$ cat src/rtl/trade_pkg.sv
// rtl/trade_pkg.sv - shared types for the multi-asset trade engine
package trade_pkg;

    typedef enum logic [1:0] {
        IDLE     = 2'd0,
        PENDING  = 2'd1,
        COOLDOWN = 2'd2
    } chan_state_e;

    typedef enum logic {
        BUY  = 1'b0,
        SELL = 1'b1
    } side_e;

    // Field widths of the order record for the default build (4 assets, 64-bit prices)
    localparam int ORDER_ASSET_W = 2;
    localparam int ORDER_PRICE_W = 64;

    typedef struct packed {
        logic [ORDER_ASSET_W-1:0] asset;
        side_e                    side;
        logic [ORDER_PRICE_W-1:0] price;
    } order_t;

endpackage

$ cat src/rtl/trade_channel.sv
// rtl/trade_channel.sv - one price channel: thresholds, crossing compare, FSM, cooldown
module trade_channel
    import trade_pkg::*;
#(
    parameter int PRICE_W      = 64,
    parameter int COOLDOWN_CYC = 8
) (
    input  logic               clk,
    input  logic               rst_n,
    input  logic               price_valid,
    input  logic [PRICE_W-1:0] price,
    input  logic               cfg_we,
    input  logic [PRICE_W-1:0] cfg_buy_thr,
    input  logic [PRICE_W-1:0] cfg_sell_thr,
    input  logic               grant,
    output logic               pending,
    output side_e              pend_side,
    output logic [PRICE_W-1:0] pend_price,
    output logic               drop
);

    localparam int CNT_W = (COOLDOWN_CYC > 0) ? $clog2(COOLDOWN_CYC + 1) : 1;

    logic [PRICE_W-1:0] buy_thr;
    logic [PRICE_W-1:0] sell_thr;
    logic               is_buy;
    logic               is_sell;
    chan_state_e        state;
    logic [CNT_W-1:0]   cnt;

    // Threshold registers; reset values make both compares impossible (channel disabled)
    always_ff @(posedge clk or negedge rst_n) begin
        if (!rst_n) begin
            buy_thr  <= '0;
            sell_thr <= '1;
        end else if (cfg_we) begin
            buy_thr  <= cfg_buy_thr;
            sell_thr <= cfg_sell_thr;
        end
    end

    // Strict crossing compares against the currently programmed thresholds
    always_comb begin
        is_buy  = (price < buy_thr);
        is_sell = (price > sell_thr);
    end

    // Channel FSM: capture a crossing, wait for the arbiter, then sit out the cooldown
    always_ff @(posedge clk or negedge rst_n) begin
        if (!rst_n) begin
            state      <= IDLE;
            cnt        <= '0;
            pend_side  <= BUY;
            pend_price <= '0;
        end else begin
            case (state)
                IDLE: begin
                    if (price_valid && (is_buy || is_sell)) begin
                        state      <= PENDING;
                        pend_price <= price;
                        pend_side  <= is_buy ? BUY : SELL;
                    end
                end
                PENDING: begin
                    if (grant) begin
                        if (COOLDOWN_CYC == 0) begin
                            state <= IDLE;
                        end else begin
                            state <= COOLDOWN;
                            cnt   <= CNT_W'(COOLDOWN_CYC);
                        end
                    end
                end
                COOLDOWN: begin
                    if (cnt <= CNT_W'(1)) begin
                        state <= IDLE;
                    end else begin
                        cnt <= cnt - CNT_W'(1);
                    end
                end
                default: state <= IDLE;
            endcase
        end
    end

    assign pending = (state == PENDING);
    // Only samples lost while waiting for a grant are reported; cooldown discards are silent
    assign drop    = price_valid && (state == PENDING);

endmodule

$ cat src/rtl/multi_asset_trade_engine.sv
// rtl/multi_asset_trade_engine.sv - N price channels, round-robin arbiter, registered order stream
module multi_asset_trade_engine
    import trade_pkg::*;
#(
    parameter int NUM_ASSETS   = 4,
    parameter int PRICE_W      = 64,
    parameter int COOLDOWN_CYC = 8,
    parameter int DROP_W       = 16
) (
    input  logic                          clk,
    input  logic                          rst_n,
    input  logic [NUM_ASSETS-1:0]         price_valid,
    input  logic [NUM_ASSETS*PRICE_W-1:0] price,
    input  logic                          cfg_we,
    input  logic [$clog2(NUM_ASSETS)-1:0] cfg_addr,
    input  logic [PRICE_W-1:0]            cfg_buy_thr,
    input  logic [PRICE_W-1:0]            cfg_sell_thr,
    output logic                          order_valid,
    input  logic                          order_ready,
    output logic [$clog2(NUM_ASSETS)-1:0] order_asset,
    output logic                          order_side,
    output logic [PRICE_W-1:0]            order_price,
    output logic [DROP_W-1:0]             drop_count
);

    localparam int AW = $clog2(NUM_ASSETS);

    logic [NUM_ASSETS-1:0] ch_cfg_we;
    logic [NUM_ASSETS-1:0] ch_pending;
    logic [NUM_ASSETS-1:0] ch_drop;
    logic [NUM_ASSETS-1:0] ch_grant;
    side_e                 ch_side  [NUM_ASSETS];
    logic [PRICE_W-1:0]    ch_price [NUM_ASSETS];

    logic                  loadable;
    logic                  found;
    int                    gidx;
    logic [AW-1:0]         rr_ptr;
    int                    ndrop;
    logic [DROP_W:0]       drop_sum;
    logic [DROP_W-1:0]     drop_next;

    for (genvar i = 0; i < NUM_ASSETS; i++) begin : g_chan
        // Out-of-range addresses match no channel, so such writes fall on the floor
        assign ch_cfg_we[i] = cfg_we && (int'(cfg_addr) == i);

        trade_channel #(
            .PRICE_W      (PRICE_W),
            .COOLDOWN_CYC (COOLDOWN_CYC)
        ) u_chan (
            .clk          (clk),
            .rst_n        (rst_n),
            .price_valid  (price_valid[i]),
            .price        (price[i*PRICE_W +: PRICE_W]),
            .cfg_we       (ch_cfg_we[i]),
            .cfg_buy_thr  (cfg_buy_thr),
            .cfg_sell_thr (cfg_sell_thr),
            .grant        (ch_grant[i]),
            .pending      (ch_pending[i]),
            .pend_side    (ch_side[i]),
            .pend_price   (ch_price[i]),
            .drop         (ch_drop[i])
        );
    end

    // Round-robin search: first pending channel at or after rr_ptr, granted only when the output can load
    always_comb begin
        found    = 1'b0;
        gidx     = 0;
        ch_grant = '0;
        loadable = !order_valid || order_ready;
        for (int k = 0; k < NUM_ASSETS; k++) begin
            if (!found && ch_pending[(int'(rr_ptr) + k) % NUM_ASSETS]) begin
                found = 1'b1;
                gidx  = (int'(rr_ptr) + k) % NUM_ASSETS;
            end
        end
        if (loadable && found) begin
            ch_grant[gidx] = 1'b1;
        end
    end

    // Output register: reload on acceptance or when empty; hold everything under backpressure
    always_ff @(posedge clk or negedge rst_n) begin
        if (!rst_n) begin
            order_valid <= 1'b0;
            order_asset <= '0;
            order_side  <= 1'b0;
            order_price <= '0;
            rr_ptr      <= '0;
        end else if (loadable) begin
            order_valid <= found;
            if (found) begin
                order_asset <= AW'(gidx);
                order_side  <= ch_side[gidx];
                order_price <= ch_price[gidx];
                rr_ptr      <= AW'((gidx + 1) % NUM_ASSETS);
            end
        end
    end

    // Several channels can drop in one cycle; add them all and clamp at all-ones
    always_comb begin
        ndrop = 0;
        for (int k = 0; k < NUM_ASSETS; k++) begin
            ndrop = ndrop + int'(ch_drop[k]);
        end
        drop_sum  = {1'b0, drop_count} + (DROP_W+1)'(ndrop);
        drop_next = drop_sum[DROP_W] ? '1 : drop_sum[DROP_W-1:0];
    end

    // Saturating drop counter
    always_ff @(posedge clk or negedge rst_n) begin
        if (!rst_n) begin
            drop_count <= '0;
        end else begin
            drop_count <= drop_next;
        end
    end

endmodule

$ cat config.mk
export PLATFORM = ihp-sg13g2
export DESIGN_NAME = multi_asset_trade_engine
export DESIGN_NICKNAME = d
export VERILOG_FILES = /design/src/rtl/trade_pkg.sv /design/src/rtl/trade_channel.sv /design/src/rtl/multi_asset_trade_engine.sv
export SDC_FILE = /design/constraint.sdc
export NUM_CORES = 2
export LEC_CHECK = 0
export BUFFER_PORTS_ARGS = -buffer_cell sg13g2_buf_1
export CORE_MARGIN = 35
export CORE_UTILIZATION = 64
export DETAILED_ROUTE_END_ITERATION = 16
export MAX_ROUTING_LAYER = Metal4
export PLACE_DENSITY = 0.95
export SKIP_CTS_REPAIR_TIMING = 1
export SLEW_MARGIN = 20
export SYNTH_ARGS = -nofsm -noshare
export SYNTH_HDL_FRONTEND = slang
export SYNTH_SLANG_ARGS = --single-unit
$ cat constraint.sdc
create_clock -name clk -period 3.9 [get_ports clk]
set_input_delay 0.78 -clock clk [delete_from_list [all_inputs] [get_ports clk]]
set_output_delay 0.78 -clock clk [all_outputs]
set_load 0.01 [all_outputs]
# Word-level counts from Yosys, hierarchy flattened
# Cells that the tools add are included.
[op_classes] n_reduce_logical=51 muxes=61 addsub=12 bitwise=4 order_cmp=19 n_eq_ne=27
[ops] operator="$gt A64 B64 Y1" n=4
[ops] operator="$lt A64 B64 Y1" n=4
[ops] operator="$bmux W64 S2" n=1
[ops] operator="$mux W64" n=2
[ops] operator="$mux W32" n=3
[ops] operator="$mux W4" n=9
[ops] operator="$ge A32 B1 Y1 const B" n=1
[ops] operator="$ge A32 B3 Y1 const B" n=1
[ops] operator="$lt A32 B4 Y1 const B" n=1
[ops] operator="$not A32 Y32" n=1
[ops] operator="$pmux W4 S2" n=4
[ops] operator="$mux W2" n=13
[ops] operator="$pmux W2 S3" n=4
[ops] operator="$reduce_and A3 Y1" n=8
[ops] operator="$mux W1" n=18
[ops] operator="$add A16 B4 Y17" n=1
[ops] operator="$logic_and A1 B1 Y1" n=17
[ops] operator="$le A4 B1 Y1 const B" n=4
[ops] operator="$mux W16" n=1
[ops] operator="$ne A2 B1 Y1 const B" n=8
[ops] operator="$ne A2 B2 Y1 const B" n=8
[ops] operator="$sub A4 B1 Y4 const B" n=4
[ops] operator="$eq A2 B2 Y1 const B" n=6
[ops] operator="$lt A3 B4 Y1 const B" n=3
[ops] operator="16 further kinds" n=48
[word_totals] output_inout_bits=84 regBits=882 input_bits=394 wordCells=204

# Depth between registers and ports, before layout
[logic_depth] depth_word=21 ltp_mapped=15 depth_no_buf=10

# Modules after synthesis
# Synthesis repeated with hierarchy kept, for this count alone.
[unflattened] cells_unflattened=5095 area_unflattened_um2=89296.9
[modules_own_cells] module="trade_channel at g_chan[0].u_chan ..." cells_each=1070 instances=2 area_per_inst_um2=19112.0 seq_area_each_um2=9748.8
[modules_own_cells] module="trade_channel at g_chan[3].u_chan" cells_each=1059 instances=1 area_per_inst_um2=19104.4 seq_area_each_um2=9748.8
[modules_own_cells] module="trade_channel at g_chan[1].u_chan" cells_each=1062 instances=1 area_per_inst_um2=18950.2 seq_area_each_um2=9748.8
[modules_own_cells] module="multi_asset_trade_engine" cells_each=834 instances=1 area_per_inst_um2=13018.3 seq_area_each_um2=4213.0

# Worst setup path before layout
# OpenSTA, ideal clock, no wires.
[synth_path] path_type="input -> register" start="input port price[36]" end="register g_chan[0].u_chan.pend_price[17]" t_required_ps=3778 n_path_buf=4 setup_ps=122 setup_slack_ps=1422 cell_stages=14 t_arrival_ps=2356 cell_sequence="buf_1 > xnor2_1 > nor4_1 > nand2b_1 > nor3_1 > nand2_1 > nor4_1 > a221oi_1 > a221oi_1 > or2_1 > buf_8 > buf_16 > buf_16 > mux2_1"
[synth_via] elab_chain_len=4 elab_cells_between_ends=5 classes_between="2 x order compare; 3 x reduce/logical"
[synth_lines] element="start, declared" line="multi_asset_trade_engine.sv:13" text="input logic [NUM_ASSETS*PRICE_W-1:0] price,"
[synth_lines] element="$lt A64 B64 Y1 / $gt A64 B64 Y1 (equally long branches)" line="trade_channel.sv:44, trade_channel.sv:45"
[synth_lines] element="$logic_or A1 B1 Y1 *" line="trade_channel.sv:58" text="if (price_valid && (is_buy || is_sell)) begin"
[synth_lines] element="$logic_and A1 B1 Y1 *" line="trade_channel.sv:58"
[synth_lines] element="$reduce_and A2 Y1 (no line) *"
[synth_lines] element="end signal, assigned" line="trade_channel.sv:60" text="pend_price <= price;"
[synth_lines] element="end, declared" line="trade_channel.sv:18" text="output logic [PRICE_W-1:0] pend_price,"
# Every way passes the cells marked *; elsewhere a longest branch is shown, timed or not.
# A chain may end at the register's enable or synchronous reset.

# Worst setup path in the final report
[layout_path] start="input port price[221]" end="register g_chan[3].u_chan.pend_price[27]"
[layout_via] elab_chain_len=4 elab_cells_between_ends=5 classes_between="2 x order compare; 3 x reduce/logical"
[layout_lines] element="$lt A64 B64 Y1 / $gt A64 B64 Y1 (equally long branches)" line="trade_channel.sv:44, trade_channel.sv:45"
[layout_lines] element="$logic_or A1 B1 Y1 *" line="trade_channel.sv:58"
[layout_lines] element="$logic_and A1 B1 Y1 *" line="trade_channel.sv:58"
[layout_lines] element="$reduce_and A2 Y1 (no line) *"
[layout_lines] element="end signal, assigned" line="trade_channel.sv:60"
[layout_lines] element="end, declared" line="trade_channel.sv:18"
# Marked as above.

==> flow_summary.toml <==
[synthesis]
synth.distinct_cells = 36
synth_nets = 5233
synth.avg_cell_area_um2 = 18.0
synthFlopType = "dfrbpq_1"
synthCells = 4839
syn_area_um2 = 87000
yosys_warnings = 1
ys_seq_elements = 882
yosysSeqAreaShare_pct = 49.7

[power]
p_int_mw = 25.1
netSwitchingFraction_pct = 24.4
power_density_nw_per_um2 = 354
p_comb_share_pct = 24.7
seqPwrFrac_pct = 52.6
vdd_drop_max_mv = 6.00
pwr-share-clk_pct = 22.8
p_switching_mw = 8.11
p_leak_nw = 3330

[final_layout]
layout_commonest_cell = "dfrbpq_1"
syn2layout_area_growth_pct = 7.92
drive_above_1_share_pct = 3.64
layout.cells.non_filler = 5201
layout_common_cells = "882 x dfrbpq_1, 807 x buf_1, 577 x mux2_1, 492 x o21ai_1, 385 x nand2_1"
nFillCells = 5047
nNetsFinal = 5592

[die]
dieArea_um2 = 192000
die_w_um = 439
start_util_pct = 65.0
ios = 478
die_h_um = 439
num_rows = 96
core-area_um2 = 134000
taps = 0

[global_routing]
grt_use_total_pct = 21.4
grt_max_degree = 17
grt_overflow = 0
grt_pass1_wl_um = 340000
grt_pass1_vias = 39100
antenna_found_initial = 1

[setup_path]
worst_ep_arrival_time_ns = 3.91
cp_max_fo = 8
start_kind = "input pin"
worst-setup-path-type = "in -> reg"
cp_data_required_time_ns = 4.13
cp-end-kind = "register"

[min_path]
min_path_type = "reg -> reg"

[outcome]
failed_checks = "fanout limit"
status = "finished with violations"

[placement]
portBuffers = 477
hpwl_um = 181000
place_inst = 5068
gp_congestion = 0.716

[sta]
setup_viol = 0
slew_violations = 0
finalSetupTns_ns = 0
clock-skew-final_ns = 0.0133
rsz0062_at_grt = "no"
final-hold-violation-count = 0
period_share_pct = 94.2
drv_fanout = 1
max_slew_margin_pct = 54.5
max_freq_ghz = 0.272
post-route-min-period_ns = 3.67
worst_pin_slew_ns = 1.14

[drt]
vias = 41500
drc = 0
drt_wl_total_um = 239000
dr.pass1.iters = 5
drt_iter0_drc = 4200
wl_per_cell_um = 46.0
viasPerCell = 7.97
drtAntennaViolNets = 0

[clock_network]
cts_max_level = 4
cts_sinks = 882
cts_made_buffers = 128
ctsRootBufferMaster = "buf_16"
clk_latency_ns = 0.36
clk_path_buf_depth = 3
clk_pin_slew_worst_paths_ns = 0.03
cts_tree = "done"

[flow_run]
cap_violations = 0
[cell families (layout without fill, tap and decap cells)]
group | count (synthesis) | count (layout) | synth area share, %
AO/OA/AOI/OAI | 827 | 827 | 9.48
XOR/XNOR | 267 | 267 | 4.45
buffers and inverters | 807 | 1166 | 7.42
flip-flops | 882 | 882 | 49.7
multiplexers | 642 | 642 | 14.9
other | 0 | 3 | 0
AND/OR/NAND/NOR | 1414 | 1414 | 14.1
[power by group through the flow]
stage	registers, mW	clock network (mW)	logic (mW)
2_1_floorplan	16.8	0	6.17
3_3_place_gp	17.2	0	7.48
3_5_place_dp	17.4	0	7.82
4_1_cts	17.4	7.46	8.06
5_1_grt	17.6	7.76	8.64
6_report	17.5	7.56	8.19
[area by class of cell]
class / instances / area (µm²) / share of cell area [%]
sequential: 882 / 43200 / 46.0
clock buffer: 130 / 5900 / 6.28
multi-input combinational: 3150 / 37300 / 39.8
antenna: 3 / 16.3 / 0.0174
inverter: 178 / 969 / 1.03
timing repair buffer: 858 / 6460 / 6.88
[path summary, 6_finish.rpt]
check | startpoint | endpoint | slack [ns] | cells after the start
setup / recovery | price[221] | g_chan[3].u_chan.pend_price[27] | 0.23 | 13
setup reg to reg | g_chan[3].u_chan.sell_thr[29] | g_chan[3].u_chan.pend_price[27] | 0.64 | 12
max in group asynchronous | rst_n | order_price[16] | 1.94 | 6
hold / removal | order_asset[1] | order_asset[1] | 0.29 | 2
min in group asynchronous | rst_n | g_chan[1].u_chan.buy_thr[40] | 0.83 | 1
hold reg to reg | order_asset[1] | order_asset[1] | 0.29 | 2
[state kept, by name, summed over array words and instances, names as in the netlist]
register                  count
rr_ptr                        2
order_side                    1
drop_count                   16
order_price                  64
g_chan.u_chan.sell_thr      256
g_chan.u_chan.buy_thr       256
g_chan.u_chan.pend_price    256
g_chan.u_chan.state           8
g_chan.u_chan.pend_side       4
g_chan.u_chan.cnt            16
order_asset                   2
order_valid                   1
[synthesized netlist by cell type, types with 50 or more instances]
cell	count	area, µm²
a21oi_1	109	989
a221oi_1	76	1100
a22oi_1	116	1260
and2_1	57	517
buf_1	529	3840
buf_2	50	454
dfrbpq_1	882	43200
inv_1	178	969
mux2_1	577	10500
mux4_1	65	2480
nand2_1	385	2790
nand2b_1	188	1710
nand3_1	61	553
nand4_1	62	675
nor2_1	216	1570
nor2b_1	157	1420
nor3_1	93	844
nor4_1	83	904
o21ai_1	492	4460
or2_1	54	490
xnor2_1	167	2420
xor2_1	100	1450
[layer usage]
metal | vias to the layer above | GRT usage (%) | wire length (µm)
Metal4 | 0 | 2.20 | 27000
Metal1 | 18000 | - | -
Metal5 | - | - | 0
Metal3 | 3422 | 23.8 | 103000
Metal2 | 20100 | 37.8 | 109000
[worst max-delay path: stages]
cell      delay, ns
buf_1          0.16
xnor2_1        0.13
nor4_1         0.51
nand4_1        0.54
nor4_1         0.36
a221oi_1       0.22
a21o_1         0.18
nand3_1        0.05
nand3_1        0.12
nand2b_1       0.08
buf_2          0.21
buf_1          0.31
mux2_1         0.24
[through the flow]
step                utilization, %  total power, mW  worst slack [ns]  hold WS, ns  cell area (µm²)
floorplan                        -             23.0              1.42        0.270            87000
global placement              65.8             24.7            -0.173        0.273            88000
detailed placement            65.8             25.2            -0.132        0.278            88000
CTS                           70.2             32.9             0.262        0.290            93900
global route                  70.2             34.0            0.0555        0.309            93900
finish                        70.2             33.2             0.227        0.289            93900
(Power assumes the default switching activity.)
